`src/rtl/pool_2x2_pkg.sv`:
```
// Shared pixel/channel definitions for the conv -> ReLU -> pool datapath.
// Holds the channel count and width, the packed pixel width and a signed
// int8 max helper used wherever channels are compared.
package pool_2x2_pkg;

  localparam int unsigned CH_N  = 4;
  localparam int unsigned CH_W  = 8;
  localparam int unsigned PIX_W = CH_N * CH_W;

  // Signed int8 max; ties return the (equal) first operand.
  function automatic logic [CH_W-1:0] max_s8(input logic [CH_W-1:0] a,
                                             input logic [CH_W-1:0] b);
    return ($signed(b) > $signed(a)) ? b : a;
  endfunction

endpackage

```
`src/rtl/max4_s8.sv`:
```
// Per-channel signed max of two packed 4 x int8 pixels.
// Ports:
//   a, b   : packed pixels, ch1 in the top byte, ch4 in the bottom byte
//   max_c  : combinational per-channel signed max of a and b
module max4_s8
  import pool_2x2_pkg::*;
(
  input  logic [PIX_W-1:0] a,
  input  logic [PIX_W-1:0] b,
  output logic [PIX_W-1:0] max_c
);

  // Each byte lane is compared independently as a signed value.
  always_comb begin
    max_c = '0;
    for (int i = 0; i < int'(CH_N); i++) begin
      max_c[i*CH_W +: CH_W] = max_s8(a[i*CH_W +: CH_W], b[i*CH_W +: CH_W]);
    end
  end

endmodule

```
`src/rtl/pool_2x2.sv`:
```
// 2x2 stride-2 max pooling over a raster-order stream of 4 x int8 pixels.
// Ports:
//   clk, rst   : clock and synchronous active-high reset
//   data_i     : input pixel, ch1 = [31:24] .. ch4 = [7:0]
//   valid_i    : one pixel per asserted cycle, no backpressure
//   data_o     : pooled pixel, same packing; holds when valid_o is low
//   valid_o    : one-cycle qualifier for data_o
//   pool_done  : one-cycle pulse with the last pooled pixel of a frame
module pool_2x2
  import pool_2x2_pkg::*;
#(
  parameter int unsigned IMG_W = 32,
  parameter int unsigned IMG_H = 32
) (
  input  logic             clk,
  input  logic             rst,
  input  logic [PIX_W-1:0] data_i,
  input  logic             valid_i,
  output logic [PIX_W-1:0] data_o,
  output logic             valid_o,
  output logic             pool_done
);

  localparam int unsigned COL_W = $clog2(IMG_W);
  localparam int unsigned ROW_W = $clog2(IMG_H);
  localparam int unsigned LB_D  = IMG_W / 2;
  localparam int unsigned LB_AW = (LB_D > 1) ? $clog2(LB_D) : 1;

  logic [COL_W-1:0] col;
  logic [ROW_W-1:0] row;
  logic [PIX_W-1:0] hold;
  logic [PIX_W-1:0] line_buf [LB_D];

  logic             col_last_c;
  logic             row_last_c;
  logic             odd_col_c;
  logic             odd_row_c;
  logic [LB_AW-1:0] lb_idx_c;
  logic [PIX_W-1:0] lb_rd_c;
  logic [PIX_W-1:0] pair_max_c;
  logic [PIX_W-1:0] win_max_c;

  // Position decode for the pixel currently on data_i.
  always_comb begin
    col_last_c = (col == COL_W'(IMG_W - 1));
    row_last_c = (row == ROW_W'(IMG_H - 1));
    odd_col_c  = col[0];
    odd_row_c  = row[0];
    lb_idx_c   = LB_AW'(col >> 1);
    lb_rd_c    = line_buf[lb_idx_c];
  end

  // Horizontal pair max: held even-column pixel vs current odd-column pixel.
  max4_s8 u_pair_max (
    .a     (hold),
    .b     (data_i),
    .max_c (pair_max_c)
  );

  // Vertical max: current pair vs the pair stored from the even row above.
  max4_s8 u_row_max (
    .a     (pair_max_c),
    .b     (lb_rd_c),
    .max_c (win_max_c)
  );

  // Position counters, pair-hold register and registered outputs.
  always_ff @(posedge clk) begin
    if (rst) begin
      col       <= '0;
      row       <= '0;
      hold      <= '0;
      data_o    <= '0;
      valid_o   <= 1'b0;
      pool_done <= 1'b0;
    end else begin
      valid_o   <= 1'b0;
      pool_done <= 1'b0;
      if (valid_i) begin
        if (!odd_col_c) begin
          hold <= data_i;
        end
        if (odd_col_c && odd_row_c) begin
          data_o    <= win_max_c;
          valid_o   <= 1'b1;
          pool_done <= row_last_c && col_last_c;
        end
        if (col_last_c) begin
          col <= '0;
          row <= row_last_c ? '0 : row + ROW_W'(1);
        end else begin
          col <= col + COL_W'(1);
        end
      end
    end
  end

  // Line buffer needs no reset: every entry is written on the even row
  // before the odd row reads it. Reads (odd rows) and writes (even rows)
  // never target the same cycle's row, so back-to-back frames are safe.
  always_ff @(posedge clk) begin
    if (!rst && valid_i && odd_col_c && !odd_row_c) begin
      line_buf[lb_idx_c] <= pair_max_c;
    end
  end

endmodule

```
`config.mk`:
```
export PLATFORM = asap7
export DESIGN_NAME = pool_2x2
export DESIGN_NICKNAME = d
export VERILOG_FILES = /design/src/rtl/pool_2x2_pkg.sv /design/src/rtl/max4_s8.sv /design/src/rtl/pool_2x2.sv
export SDC_FILE = /design/constraint.sdc
export NUM_CORES = 1
export LEC_CHECK = 0
export BUFFER_PORTS_ARGS = -buffer_cell BUFx4_ASAP7_75t_R
export CORE_MARGIN = 2.5
export CORE_UTILIZATION = 60
export CORNER = TC
export CTS_CLUSTER_DIAMETER = 30
export CTS_CLUSTER_SIZE = 16
export DETAILED_ROUTE_END_ITERATION = 10
export GPL_TIMING_DRIVEN = 0
export PLACE_DENSITY_LB_ADDON = 0.1
export SLEW_MARGIN = 20
export SYNTH_ARGS = -nofsm -noshare
export SYNTH_HDL_FRONTEND = slang
export SYNTH_SLANG_ARGS = --single-unit
```
`constraint.sdc`:
```
# times in ps, capacitances in fF
create_clock -name clk -period 1380 [get_ports clk]
set_clock_uncertainty 10 [all_clocks]
set_input_delay 138 -clock clk [delete_from_list [all_inputs] [get_ports clk]]
set_output_delay 138 -clock clk [all_outputs]
set_load 2 [all_outputs]
```
`asap7_excerpts/config.mk`:
```
# Excerpt of asap7/config.mk
# A value set with ?= is a default, which the design's own settings replace.
export DONT_USE_CELLS          = *x1p*_ASAP7* *xp*_ASAP7*
export DONT_USE_CELLS          += SDF* ICG*
export PLACE_DENSITY ?= 0.60
export MIN_ROUTING_LAYER       ?= M2
export MIN_CLK_ROUTING_LAYER   ?= M4
export MAX_ROUTING_LAYER       ?= M7
```
`asap7_excerpts/tech.lef`:
```
# Excerpt of asap7/lef/asap7_tech_1x_201209.lef
LAYER M1
  TYPE ROUTING ;
  DIRECTION VERTICAL ;
  PITCH 0.036 ;
  WIDTH 0.018 ;
END M1
LAYER M2
  TYPE ROUTING ;
  DIRECTION HORIZONTAL ;
  WIDTH 0.018 ;
  PITCH 0.045 0.036 ;
END M2
LAYER M3
  TYPE ROUTING ;
  DIRECTION VERTICAL ;
  PITCH 0.036 ;
  WIDTH 0.018 ;
END M3
LAYER M4
  TYPE ROUTING ;
  DIRECTION HORIZONTAL ;
  PITCH 0.048 ;
  WIDTH 0.024 ;
END M4
LAYER M5
  TYPE ROUTING ;
  DIRECTION VERTICAL ;
  PITCH 0.048 ;
  WIDTH 0.024 ;
END M5
LAYER M6
  TYPE ROUTING ;
  DIRECTION HORIZONTAL ;
  PITCH 0.064 ;
  WIDTH 0.032 ;
END M6
LAYER M7
  TYPE ROUTING ;
  DIRECTION VERTICAL ;
  PITCH 0.064 ;
  WIDTH 0.032 ;
  TYPE ROUTING ;
  DIRECTION VERTICAL ;
END M7
# Excerpt of asap7/lef/asap7sc7p5t_28_R_1x_220121a.lef
SITE asap7sc7p5t
  CLASS CORE ;
  SIZE 0.054 BY 0.270 ;
END asap7sc7p5t
```
`asap7_excerpts/setRC.tcl`:
```
# Excerpt of asap7/setRC.tcl
# Resistance in kohm and capacitance in fF, per um of wire. Final timing uses extracted values instead.
set_layer_rc -layer M2 -resistance 4.62311E-02 -capacitance 1.84542E-01
set_layer_rc -layer M3 -resistance 3.63251E-02 -capacitance 1.53955E-01
set_layer_rc -layer M4 -resistance 2.03083E-02 -capacitance 1.89434E-01
set_layer_rc -layer M5 -resistance 1.93005E-02 -capacitance 1.71593E-01
set_layer_rc -layer M6 -resistance 1.18619E-02 -capacitance 1.76146E-01
set_layer_rc -layer M7 -resistance 1.25311E-02 -capacitance 1.47030E-01
set_wire_rc -signal -resistance 3.23151E-02 -capacitance 1.73323E-01
set_wire_rc -clock -resistance 5.13971E-02 -capacitance 1.44549E-01
```
`asap7_excerpts/cells.lib`:
```
/* Parts of the Liberty data used for synthesis and timing (excerpt, values as in the source). It
   holds, for a selection of cell families, the type with the most instances after synthesis (run
   1). Some cells of the worst setup path after layout (run 1) are included. Delay tables are given
   for some arcs of that path. Units and nominal conditions, the same in each file, are given once.
   Other cells, attributes and tables are omitted. */
/* asap7/lib/NLDM/asap7sc7p5t_AO_RVT_TT_nldm_211120.lib.gz */
library (asap7sc7p5t_AO_RVT_TT_nldm_211120) {
  delay_model : table_lookup;
  capacitive_load_unit (1,ff);
  leakage_power_unit : "1pW";
  time_unit : "1ps";
  voltage_unit : "1V";
  nom_temperature : 25;
  nom_voltage : 0.7;
  operating_conditions (PVT_0P7V_25C) {
    process : 1;
    temperature : 25;
    voltage : 0.7;
  }
  cell (AO21x1_ASAP7_75t_R) {
    area : 0.08748;
    leakage_power () {
      value : 121.333;
    }
    pin (Y) {
      direction : output;
      function : "(A1 * A2) + (B)";
    }
    pin (A1) {
      direction : input;
      capacitance : 0.556025;
    }
    pin (A2) {
      direction : input;
      capacitance : 0.57002;
    }
    pin (B) {
      direction : input;
      capacitance : 0.570737;
    }
  }
}
/* asap7/lib/NLDM/asap7sc7p5t_INVBUF_RVT_TT_nldm_220122.lib.gz */
library (asap7sc7p5t_INVBUF_RVT_TT_nldm_211120) {
  lu_table_template (delay_template_7x7_x1) {
    variable_1 : input_net_transition;
    variable_2 : total_output_net_capacitance;
  }
  cell (BUFx6f_ASAP7_75t_R) {
    area : 0.1458;
    pin (Y) {
      direction : output;
      function : "A";
      timing () {
        related_pin : "A";
        timing_sense : positive_unate;
        timing_type : combinational;
        cell_rise (delay_template_7x7_x1) {
          index_1 ("5, 10, 20, 40, 80, 160, 320");
          index_2 ("2.88, 5.76, 11.52, 23.04, 46.08, 92.16, 184.32");
          values ( \
            "14.6889, 17.1104, 21.3629, 29.3102, 44.8283, 75.684, 137.297", \
            "16.4199, 18.8364, 23.095, 31.0416, 46.5694, 77.4367, 139.047", \
            "19.7255, 22.1322, 26.3731, 34.3126, 49.7557, 80.5637, 142.182", \
            "24.7103, 27.1907, 31.4782, 39.4574, 54.9336, 85.8037, 147.427", \
            "31.5073, 34.1041, 38.4662, 46.4557, 61.9693, 92.7839, 154.335", \
            "40.4254, 43.3018, 47.886, 55.9021, 71.342, 102.21, 164.215", \
            "51.7087, 55.0676, 60.1395, 68.4044, 83.7605, 114.497, 176.085" \
          );
        }
      }
    }
    pin (A) {
      direction : input;
      capacitance : 1.20287;
    }
  }
  cell (INVx1_ASAP7_75t_R) {
    area : 0.04374;
    leakage_power () {
      value : 51.1588;
    }
    pin (Y) {
      direction : output;
      function : "!A";
    }
    pin (A) {
      direction : input;
      capacitance : 0.619928;
    }
  }
}
/* asap7/lib/NLDM/asap7sc7p5t_SEQ_RVT_TT_nldm_220123.lib */
library (asap7sc7p5t_SEQ_RVT_TT_nldm_220123) {
  cell (DFFHQNx1_ASAP7_75t_R) {
    area : 0.2916;
    leakage_power () {
      value : 229.737;
    }
    pin (QN) {
      direction : output;
      function : "IQN";
    }
    pin (CLK) {
      direction : input;
      capacitance : 0.474736;
    }
    pin (D) {
      direction : input;
      capacitance : 0.558822;
    }
    ff (IQN,IQNN) {
      clocked_on : "CLK";
      next_state : "!D";
    }
  }
}
/* asap7/lib/NLDM/asap7sc7p5t_SIMPLE_RVT_TT_nldm_211120.lib.gz */
library (asap7sc7p5t_SIMPLE_RVT_TT_nldm_211120) {
  lu_table_template (delay_template_7x7_x1) {
    variable_1 : input_net_transition;
    variable_2 : total_output_net_capacitance;
  }
  cell (NAND2x1_ASAP7_75t_R) {
    area : 0.08748;
    leakage_power () {
      value : 91.2355;
    }
    pin (Y) {
      direction : output;
      function : "(!A) + (!B)";
    }
    pin (A) {
      direction : input;
      capacitance : 0.990183;
    }
    pin (B) {
      direction : input;
      capacitance : 0.990331;
    }
  }
  cell (NOR2x1_ASAP7_75t_R) {
    area : 0.08748;
    leakage_power () {
      value : 82.0628;
    }
    pin (Y) {
      direction : output;
      function : "(!A * !B)";
    }
    pin (A) {
      direction : input;
      capacitance : 1.00136;
    }
    pin (B) {
      direction : input;
      capacitance : 1.01718;
    }
  }
  cell (OR3x1_ASAP7_75t_R) {
    area : 0.08748;
    pin (Y) {
      direction : output;
      function : "(A) + (B) + (C)";
      timing () {
        related_pin : "C";
        timing_sense : positive_unate;
        timing_type : combinational;
        cell_rise (delay_template_7x7_x1) {
          index_1 ("5, 10, 20, 40, 80, 160, 320");
          index_2 ("0.72, 1.44, 2.88, 5.76, 11.52, 23.04, 46.08");
          values ( \
            "14.2553, 17.3658, 23.2396, 34.7111, 57.4736, 102.87, 193.593", \
            "16.0139, 19.159, 25.0419, 36.5235, 59.279, 104.677, 195.392", \
            "19.1532, 22.2542, 28.1275, 39.6234, 62.4006, 107.812, 198.546", \
            "23.645, 26.787, 32.7036, 44.2243, 67.0239, 112.446, 203.179", \
            "29.68, 32.863, 38.6719, 50.3791, 73.158, 118.585, 209.32", \
            "37.4762, 40.8174, 46.7366, 58.2082, 81.0515, 126.735, 217.438", \
            "46.9761, 50.6463, 56.7742, 68.2082, 91.0297, 136.649, 227.424" \
          );
        }
      }
    }
    pin (A) {
      direction : input;
      capacitance : 0.591509;
    }
    pin (B) {
      direction : input;
      capacitance : 0.553062;
    }
    pin (C) {
      direction : input;
      capacitance : 0.553348;
    }
  }
}
```
Use of the excerpt's cells after synthesis (run 1) --
Instances and area:
- DFFHQNx1 | number 592, area 172.627 µm²
- NOR2x1 | number 582, area 50.913 µm²
- AO21x1 | number 572, area 50.039 µm²
- INVx1 | number 324, area 14.172 µm²
- NAND2x1 | number 298, area 26.069 µm²
- OR3x1 | number 132, area 11.547 µm²
- BUFx6f | number 8, area 1.166 µm²
- types not in the excerpt (41) | number 1002, area 106.376 µm²
- total | number 3510, area 432.909 µm²

Worst setup path after layout (run 1), arc by arc --
Extracted parasitics: loads include the wires, and delays are computed at the effective capacitance, not at the whole load.
Start of the path: kind reg2reg, clock arrival at the launching flip-flop 98.0 ps
Arc by arc:
- DFFHQNx1 | arc CLK->QN, transitions rise->rise, wire delay to the input 0.0 ps, input slew 13.5 ps, fanout 3, load capacitance 5.06 fF, cell delay 71.8 ps
- BUFx6f | arc A->Y, transitions rise->rise, wire delay to the input 1.9 ps, input slew 58.2 ps, fanout 10, load capacitance 9.19 fF, cell delay 32.7 ps
- BUFx6f | arc A->Y, transitions rise->rise, wire delay to the input 0.8 ps, input slew 19.7 ps, fanout 10, load capacitance 13.16 fF, cell delay 26.4 ps
- BUFx3 | arc A->Y, transitions rise->rise, wire delay to the input 1.2 ps, input slew 25.6 ps, fanout 10, load capacitance 15.81 fF, cell delay 39.3 ps
- BUFx2 | arc A->Y, transitions rise->rise, wire delay to the input 2.3 ps, input slew 55.2 ps, fanout 10, load capacitance 14.20 fF, cell delay 53.8 ps
- OA211x2 | arc A2->Y, transitions rise->rise, wire delay to the input 6.6 ps, input slew 74.1 ps, fanout 1, load capacitance 1.14 fF, cell delay 41.3 ps
- OR3x1 | arc C->Y, transitions rise->rise, wire delay to the input 0.2 ps, input slew 14.3 ps, fanout 1, load capacitance 1.73 fF, cell delay 21.5 ps
- AND3x1 | arc C->Y, transitions rise->rise, wire delay to the input 0.4 ps, input slew 19.9 ps, fanout 1, load capacitance 1.37 fF, cell delay 29.3 ps
- NOR2x1 | arc B->Y, transitions rise->fall, wire delay to the input 0.2 ps, input slew 19.4 ps, fanout 3, load capacitance 4.38 fF, cell delay 23.9 ps
- MAJx2 | arc B->Y, transitions fall->fall, wire delay to the input 1.2 ps, input slew 37.2 ps, fanout 1, load capacitance 1.09 fF, cell delay 37.5 ps
- NAND2x1 | arc B->Y, transitions fall->rise, wire delay to the input 0.1 ps, input slew 11.3 ps, fanout 1, load capacitance 1.19 fF, cell delay 12.5 ps
- AOI211x1 | arc A2->Y, transitions rise->fall, wire delay to the input 0.2 ps, input slew 19.9 ps, fanout 10, load capacitance 8.54 fF, cell delay 63.6 ps
- NOR2x1 | arc A->Y, transitions fall->rise, wire delay to the input 1.4 ps, input slew 120.8 ps, fanout 5, load capacitance 3.78 fF, cell delay 43.9 ps
- AO221x1 | arc A1->Y, transitions rise->rise, wire delay to the input 0.4 ps, input slew 55.1 ps, fanout 1, load capacitance 1.10 fF, cell delay 42.7 ps
At the end point: arrival time 655.1 ps, data required time 1453.3 ps, path slack 798.2 ps

==> metrics.txt, run 1 <==
Placer Congestion 0.6522; setup violators final 0; maximum clock rate 1719 MHz; WL M3 6389 um; Max Cap Viol 0; wire per inst 3.279 um; Iteration-0 DRC Markers 835; Synth Warn # 1; Inserted Clock Buffers 42; WL M2 3912 um; drt drc 0; Synth area leader DFFHQNx1; DRT Pass-1 Iters 4; xor/xnor cell area share of the yosys netlist 0.01974; Fin. Hold Viols 0; register area 172.6 um2; fin. max-slew vios 0; pin count of the biggest net entering global routing 17; clock latency at the later pin of the worst-skew pair 100 ps; Initial Utilization 0.6108; Mapped Avg Cell Area 0.1233 um2; RSZ-0062 raised after global routing no; vias per cell 8.544; post-synthesis sequential area ratio 0.3988; hold buffers post-CTS 0; Cells after Synth 3510; adder-cell share of the synthesized area 0.002425; Die W 31.86 um; largest family of logic cells by synthesized area simple AND/OR/NAND/NOR gates; Synth top cells by count DFFHQNx1, NOR2x1, AO21x1; post-cts sizing count 0; Post-synth ARST share 0; dpl hpwl 9228 um; # clock sinks 592; minimum clock period 581.8 ps; fraction of layout cells with a size suffix above 1 0.2464; clock-pin slew on the worst setup and hold paths 15 ps; R2R cell count 13; CTS Root Cell BUFx8; Hold WS 58.94 ps; IO Pins 69; normalized max-slew margin 0.6049; worst IR drop on VDD 1725 uV; WP data required 1453 ps; outcome completed; Synth Net Count 3545; first-pass GRT wire length 17730 um; DIE AREA 1015 um2; cells taking the most area after synthesis DFFHQNx1, NOR2x1, AO21x1; Simple-Gate Fraction of Synth Area 0.2518; Die Y 31.86 um; M4 wire len 1808 um; # rows 98; actual slew at the worst max-slew pin 126.4 ps; crit start category register; CP Max Fanout 10; depth of the CTS H-tree 2; Netlist cell types 48; HP Class reg -> reg; vias 33030; Seq cells post-synth 592; CP arrival 655 ps; ant diodes 0; CTS tree built; Synth top area share 0.3988; CORE AREA 708.7 um2; LEAKAGE 443.5 nW; Hold Path Cell Cnt 2; Main synth FF type DFFHQNx1; DR top layer M7; area of the mapped netlist 432.9 um2; Final #Nets 3654; CP endpoint kind register; compound-cell area share of the yosys netlist 0.2416; Buffers on Ports 65; Setup CP Type reg -> reg; part of the cycle the worst path needs 0.4216; top-count cell post-synth DFFHQNx1; grt ovf 0; total track usage 0.1445; post-route ant nets 0; PD cells 2651 nW/um2; TNS Setup 0 ps; final wirelength 12680 um; multi-input logic area 223.2 um2; synth-to-layout area growth 6.355%; vias in the first global route 28900; setup bufs post-CTS 0; fillcell total 3706; CTS Buffer Depth 3
-- flip-flops by register name (all words and copies together), names as in the netlist, named ones only --
signal	cells
col	5
hold	32
row	5
pool_done	1
valid_o	1
data_o	32
line_buf	512
-- path summary, 6_finish.rpt --
kind	startpoint	to	slack, ps
setup / recovery	register	data_o[1]	798
hold / removal	data_o[5]	data_o[5]	59
setup reg to reg	register	data_o[1]	798
hold reg to reg	data_o[5]	data_o[5]	59
-- critical path: stages (launching register included) --
cell and delay [ps]:
DFFHQNx1 72, BUFx6f 33, BUFx6f 26, BUFx3 39, BUFx2 54, OA211x2 41
OR3x1 22, AND3x1 29, NOR2x1 24, MAJx2 37, NAND2x1 13, AOI211x1 64
NOR2x1 44, AO221x1 43
-- layer usage --
metal	vias to the layer above	track usage
M3	2774	0.3152
M4	388	0.04518
M5	16	0.04074
M6	6	0
M7	-	0
M1	11830	-
M2	18020	0.2981
-- cells by family after synthesis --
| group | after synthesis |
|---|---|
| simple gates | 1225 |
| compound gates | 1012 |
| buf+inv | 621 |
| flops | 592 |
| xor+xnor | 52 |
| fa+ha+maj | 8 |
-- layout make-up --
class,count,share of cell area
Sequential cell,592,0.3749
Buffer,296,0.04962
Clock buffer,45,0.02977
Inverter,325,0.03094
Tap cell,246,0.01558
Multi-Input combinational cell,2297,0.4848
Timing Repair Buffer,65,0.01441
-- power by group --
group	switching (mW)	internal [mW]	leakage (nW)
logic	0.142	0.120	295
registers	0.0197	0.546	127
clock network	0.182	0.210	21.7
total	0.344	0.876	443
-- cell usage in the layout, fill, tap and decap left out, types with 20 or more instances in the layout --
| cell type | Yosys | layout |
|---|---|---|
| AND2x2 | 54 | 54 |
| AND3x1 | 87 | 87 |
| AO21x1 | 572 | 572 |
| AO221x1 | 23 | 23 |
| BUFx16f | 0 | 40 |
| BUFx2 | 259 | 259 |
| BUFx3 | 20 | 20 |
| BUFx4 | 0 | 65 |
| DFFHQNx1 | 592 | 592 |
| INVx1 | 324 | 324 |
| NAND2x1 | 298 | 298 |
| NOR2x1 | 582 | 582 |
| OA211x2 | 296 | 296 |
| OA21x2 | 21 | 21 |
| OAI21x1 | 28 | 28 |
| OR2x2 | 29 | 29 |
| OR3x1 | 132 | 132 |
| XNOR2x2 | 24 | 24 |
-- per-stage QoR --
stage	std cells	setup slack (ps)	cell area (um2)	utilization	power, mW
after detailed placement	3821	775.5	446.7	0.6303	0.8379
after global placement	3821	778.6	446.7	0.6303	0.8345
after CTS	3866	809.0	460.4	0.6497	1.213
final	3866	798.2	460.4	0.6497	1.221
after global routing	3866	792.9	460.4	0.6497	1.239
after floorplan	3510	831.4	432.9	-	0.7948
Note: power is estimated with default switching activity, not from simulation.
==> inputs of run 2 (changes only) <==
--- a/config.mk
+++ b/config.mk
@@ -5,6 +5,7 @@
 export SDC_FILE = /design/constraint.sdc
 export NUM_CORES = 1
 export LEC_CHECK = 0
+export ABC_AREA = 1
 export BUFFER_PORTS_ARGS = -buffer_cell BUFx4_ASAP7_75t_R
 export CORE_MARGIN = 2.5
 export CORE_UTILIZATION = 60
==> constraint.sdc (replaced) <==
# times in ps, capacitances in fF
create_clock -name clk -period 550 [get_ports clk]
set_clock_uncertainty 10 [all_clocks]
set_input_delay 55 -clock clk [delete_from_list [all_inputs] [get_ports clk]]
set_output_delay 55 -clock clk [all_outputs]
set_load 2 [all_outputs]
==> metrics.txt, run 2 <==
max FFs per register 512 (unchanged); CTS tree built; Final #Nets 3982 (+9.0%); most common cell after layout, fill and taps aside AO21x1; cells taking the most area after synthesis DFFHQNx1, AO21x1, AOI21x1; fin. max-slew vios 0 (unchanged); CORE AREA 767.4 um2 (+8.3%); top-count cell post-synth AO21x1; Setup CP Type reg -> reg; Synth Warn # 1 (unchanged); dpl hpwl 10830 um (+17%); Seq cells post-synth 592 (unchanged); Netlist cell types 38 (-21%); grt ovf 0 (unchanged); finished layout cell area 500.4 um2 (+8.7%); register area 172.6 um2 (unchanged); Synth Net Count 3825 (+7.9%); normalized max-slew margin 0.5000 (-0.1049); Initial Utilization 0.6101 (-0.0007601); vias 36340 (+10%); outcome completed; Die Y 32.93 um (+3.4%); Top reg by flops line_buf; crit start category register; Die W 32.93 um (+3.4%); LEAKAGE 489.0 nW (+10%); ant diodes 0 (unchanged); Synth top cells by count AO21x1, DFFHQNx1, NOR2x1; total track usage 0.1627 (+0.01825); actual slew at the worst max-slew pin 160.0 ps (+33.57 ps); part of the cycle the worst path needs 0.9947 (+0.5732); vias per cell 8.646 (+1.2%); Fin. Hold Viols 0 (unchanged); synth-to-layout area growth 6.895%; Cells after Synth 3790 (+8.0%); clock-pin slew on the worst setup and hold paths 15 ps (about the same); minimum clock period 547.1 ps (-34.68 ps); vias in the first global route 30000 (+3.8%); Hold Startpoint data_i[15]; biggest regs line_buf (512), data_o (32), hold (32); fillcell total 4241 (+14%); Post-synth ARST share 0 (unchanged); depth of the CTS H-tree 2 (unchanged); CP arrival 621 ps (-34 ps); pin count of the biggest net entering global routing 17 (unchanged); Placer Congestion 0.6611 (+1.4%); Iteration-0 DRC Markers 693 (-17%); area of the mapped netlist 468.2 um2 (+8.1%); final wirelength 15250 um (+20%); CP max stage delay 69 ps (-3 ps); CP endpoint kind register; DIE AREA 1085 um2 (+6.8%); Main synth FF type DFFHQNx1; clock latency at the later pin of the worst-skew pair 105 ps (+5 ps); worst-path cell chain INVx2 > BUFx2 > BUFx2 > AO21x1 > AO21x1 > AND3x1 > NOR2x1 > NOR2x1 > OAI21x1 > NAND3x1 > NOR2x1 > AOI21x1 > OAI21x1 > BUFx6f > AOI21x1 > NAND2x1 > AOI21x1; first-pass GRT wire length 20670 um (+17%); commonest non-fill, non-tap cells in the layout AO21x1, DFFHQNx1, NOR2x1; Synth area leader DFFHQNx1; Max Cap Viol 0 (unchanged); post-synthesis sequential area ratio 0.3687 (-0.03003); # rows 102 (+4.1%); placed cell areas 481.8 um2 (+7.8%); drt drc 0 (unchanged); Buffers on Ports 60 (-7.7%); Inserted Clock Buffers 42 (unchanged); IO Pins 69 (unchanged); WP data required 624 ps (-829 ps); fraction of layout cells with a size suffix above 1 0.2379 (-0.008507); RSZ-0062 raised after global routing no; CTS Root Cell BUFx8; setup violators final 0 (unchanged); # clock sinks 592 (unchanged); CTS Buffer Depth 3 (unchanged); slowest CP cell DFFHQNx1; Mapped Avg Cell Area 0.1235 um2 (+0.15%); Synth top area share 0.3687 (-0.03003); wire per inst 3.628 um (+11%); Overall Power 3.258 mW (+170%); HP Class in -> reg; post-route ant nets 0 (unchanged); PD cells 6509 nW/um2 (+150%); CP Max Fanout 10 (unchanged); worst IR drop on VDD 3158 uV (+83%); maximum clock rate 1828 MHz (+6.3%); multi-input logic area 262.9 um2 (+18%); DRT Pass-1 Iters 4 (unchanged)
[run 2: metrics by stage]
| stage | TNS (ps) | hold slack [ps] | worst slack [ps] | util | cells |
|---|---|---|---|---|---|
| 2_1_floorplan | 0 | 42.57 | 47.92 | - | 3790 |
| 5_1_grt | 0 | 0.08955 | 1.399 | 0.6522 | 4203 |
| 3_3_place_gp | -1404 | 45.40 | -61.48 | 0.6278 | 4106 |
| 6_report | 0 | 4.493 | 2.890 | 0.6522 | 4203 |
| 3_5_place_dp | -1486 | 44.96 | -60.78 | 0.6278 | 4106 |
| 4_1_cts | 0 | 0.1536 | 2.959 | 0.6518 | 4204 |
[run 2: repair_timing]
| action | CTS | global route |
|---|---|---|
| resized for setup | 20 | 19 |
| pin swaps | 4 | 0 |
| endpoints found under the setup margin | 28 | 28 |
| cloned | 0 | 0 |
| setup buffers | 11 | 0 |
| hold buffers | 43 | 0 |
| endpoints found under the hold margin | 37 | 0 |
[run 2: layout make-up]
type,instances,area share
inverter,250,0.02214
sequential,592,0.3449
clock inverter,2,0.001632
clock buffer,42,0.02546
multi-input combinational,2658,0.5253
buffer,289,0.04455
timing repair buffer,114,0.02101
tap,256,0.01492
[run 2: kinds of logic after synthesis]
logic type	after synthesis	share of synthesized area
flops	592	0.3687
buf+inv	540	0.07020
xor+xnor	34	0.01180
fa+ha+maj	3	0.0008409
compound gates	1465	0.3206
simple gates	1156	0.2279
[run 2: worst max-delay path: cells and delay by family, from the launching register on]
kind | cells | cell delay (ps)
AO/OA/AOI/OAI | 7 | 139
buffers and inverters | 4 | 153
flip-flops | 1 | 69
AND/OR/NAND/NOR | 6 | 144
[run 2: path summary, 6_finish.rpt]
check / to / slack [ps] / cells after the start
worst max-delay path: data_o[17] / 3 / 17
worst min-delay path: hold[15] / 4 / 3
worst max register to register: data_o[17] / 3 / 17
worst min register to register: line_buf[15][26] / 46 / 1
[run 2: metal layers]
metal  global-route usage  vias up  share of wire  wire length (um)
M7                      0        -              0                 0
M6               0.003984        0         0.0049                75
M5                0.03818       51          0.037               564
M4                0.08593      431           0.19              2889
M3                 0.3170     3397           0.45              6919
M2                 0.3528    19650           0.31              4798
M1                      -    12810              -                 -
[run 2: power by group]
part           leakage, nW  switching [mW]  internal [mW]
logic                  341           0.569          0.317
registers              127          0.0359           1.37
clock network         20.8           0.472          0.497
==> inputs of run 3 (changes only) <==
--- a/config.mk
+++ b/config.mk
@@ -15,6 +15,7 @@
 export DETAILED_ROUTE_END_ITERATION = 10
 export GPL_TIMING_DRIVEN = 0
 export PLACE_DENSITY_LB_ADDON = 0.1
+export SKIP_LAST_GASP = 1
 export SLEW_MARGIN = 20
 export SYNTH_ARGS = -nofsm -noshare
 export SYNTH_HDL_FRONTEND = slang
==> constraint.sdc (replaced) <==
# times in ps, capacitances in fF
create_clock -name clk -period 520 [get_ports clk]
set_clock_uncertainty 10 [all_clocks]
set_input_delay 52 -clock clk [delete_from_list [all_inputs] [get_ports clk]]
set_output_delay 52 -clock clk [all_outputs]
set_load 2 [all_outputs]
==> metrics.txt, run 3 (synthesis results as in run 2) <==
Placer Congestion 0.6611 (unchanged); # clock sinks 592 (unchanged); CTS Buffer Depth 3 (unchanged); CTS Root Cell BUFx8; Overall Power 3.476 mW (+6.7%); clock latency at the later pin of the worst-skew pair 107 ps (+2 ps); maximum clock rate 1925 MHz (+5.3%); Setup CP Type reg -> reg; actual slew at the worst max-slew pin 133.7 ps (-26.33 ps); WL M2 4797 um (about the same); minimum clock period 519.5 ps (-27.61 ps); depth of the CTS H-tree 2 (unchanged); IO Pins 69 (unchanged); LEAKAGE 499.3 nW (+2.1%); Inserted Clock Buffers 42 (unchanged); max FFs per register 512 (unchanged); drt drc 0 (unchanged); CP Max Fanout 10 (unchanged); Hold WS 4.620 ps (+0.1272 ps); post-route ant nets 0 (unchanged); vias 36850 (+1.4%); DRT Pass-1 Iters 5 (+1); synth-to-layout area growth 8.107%; Top reg by flops line_buf; biggest regs line_buf (512), data_o (32), hold (32); M4 wire len 2921 um (+1.1%); vias per cell 8.682 (+0.42%); Clock Power Share 0.295 (-0.002); first-pass GRT wire length 20740 um (+0.31%); Buffers on Ports 60 (unchanged); clock-pin slew on the worst setup and hold paths 15 ps (about the same); HP Class in -> reg; dpl hpwl 10830 um (unchanged); Die W 32.93 um (unchanged); DIE AREA 1085 um2 (unchanged); placed cell areas 481.8 um2 (unchanged); CORE AREA 767.4 um2 (unchanged); Max Cap Viol 0 (unchanged); switching pwr 1.149 mW (+6.7%); # rows 102 (unchanged); most common cell after layout, fill and taps aside AO21x1; CTS tree built; ant diodes 0 (unchanged); normalized max-slew margin 0.5823 (+0.08229); Die Y 32.93 um (unchanged); PD cells 6868 nW/um2 (+5.5%); setup violators final 0 (unchanged); Switching Fraction 0.3305 (about the same); finished layout cell area 506.1 um2 (+1.1%); sequential share of power 0.426 (-0.004); part of the cycle the worst path needs 0.9990 (+0.004301); Comb pwr share 0.279 (+0.007); final wirelength 15310 um (+0.42%); fraction of layout cells with a size suffix above 1 0.2492 (+0.01135); wire per inst 3.608 um (-0.55%); grt ovf 0 (unchanged); Iteration-0 DRC Markers 711 (+2.6%); Fin. Hold Viols 0 (unchanged); CP endpoint kind register; pin count of the biggest net entering global routing 17 (unchanged); internal power 2.327 mW (+6.7%); total track usage 0.1631 (+0.0003801); vias in the first global route 30110 (+0.38%); Initial Utilization 0.6101 (unchanged); CP arrival 589 ps (-32 ps); WP data required 589 ps (-35 ps); WL M3 6911 um (-0.12%); Final #Nets 4023 (+1.0%); commonest non-fill, non-tap cells in the layout AO21x1, DFFHQNx1, NOR2x1; outcome completed; fin. max-slew vios 0 (unchanged); crit start category register; worst IR drop on VDD 3438 uV (+8.9%)
==> run 3: worst paths after layout <==
kind,from,endpoint,slack (ps),cells past startpoint
max,register,data_o[12],0.5,16
min,data_i[24],hold[24],5,3
max reg2reg,register,data_o[12],0.5,16
min reg2reg,line_buf[15][26],line_buf[15][26],46,1
==> run 3: timing repair <==
action,4_1_cts,5_1_grt
hold buffers,62,0
setup endpoints to repair,28,28
cloned,0,1
pin swaps,6,9
setup buffers,14,17
endpoints found under the hold margin,37,0
resized for setup,57,71
==> run 3: through the flow <==
stage	utilization	setup slack, ps	setup TNS, ps	std cells
4_1_cts	0.6550	0.7871	0	4226
5_1_grt	0.6595	-4.459	-37.02	4244
6_report	0.6595	0.4954	0	4244
3_3_place_gp	0.6278	-91.48	-2244	4106
3_5_place_dp	0.6278	-90.78	-2326	4106
2_1_floorplan	-	17.92	0	3790
==> run 3: worst max-delay path, cell delays in order, from the launching register on <==
cell      delay [ps]
DFFHQNx1          66
BUFx2             50
BUFx2             54
BUFx3             50
NOR2x1            33
NOR2x1            18
NOR2x1            28
AOI21x1           23
NOR2x1            19
NAND2x1           18
NOR2x1            13
AOI21x1           18
OAI21x1           16
BUFx6f            23
AOI21x1           15
NAND2x1           16
AOI21x1           14
==> run 3: area by class of cell <==
class	instances	area, um2
Multi-Input combinational cell	2658	263.5
Inverter	250	11.08
Timing Repair Buffer	153	13.82
Timing Repair inverter	1	0.05832
Sequential cell	592	172.7
Fill cell	4191	261.3
Buffer	290	23.95
Tap cell	256	7.465
Clock inverter	2	0.8165
Clock buffer	42	12.74
==> run 3: metal layers <==
metal	GRT usage	share of wire	vias to the layer above
M1	-	-	12890
M5	0.04126	0.040	49
M6	0.003367	0.0048	0
M7	0	0	-
M4	0.08525	0.19	496
M2	0.3546	0.31	19850
M3	0.3157	0.45	3563
==> run 3: power by group through the flow <==
stage | sequential (mW) | clock (mW) | combinational (mW)
final | 1.48 | 1.02 | 0.969
after floorplan | 1.52 | 0 | 0.744
after detailed placement | 1.52 | 0 | 0.890
after global routing | 1.48 | 1.05 | 0.994
after global placement | 1.52 | 0 | 0.885
after CTS | 1.48 | 1.01 | 0.932
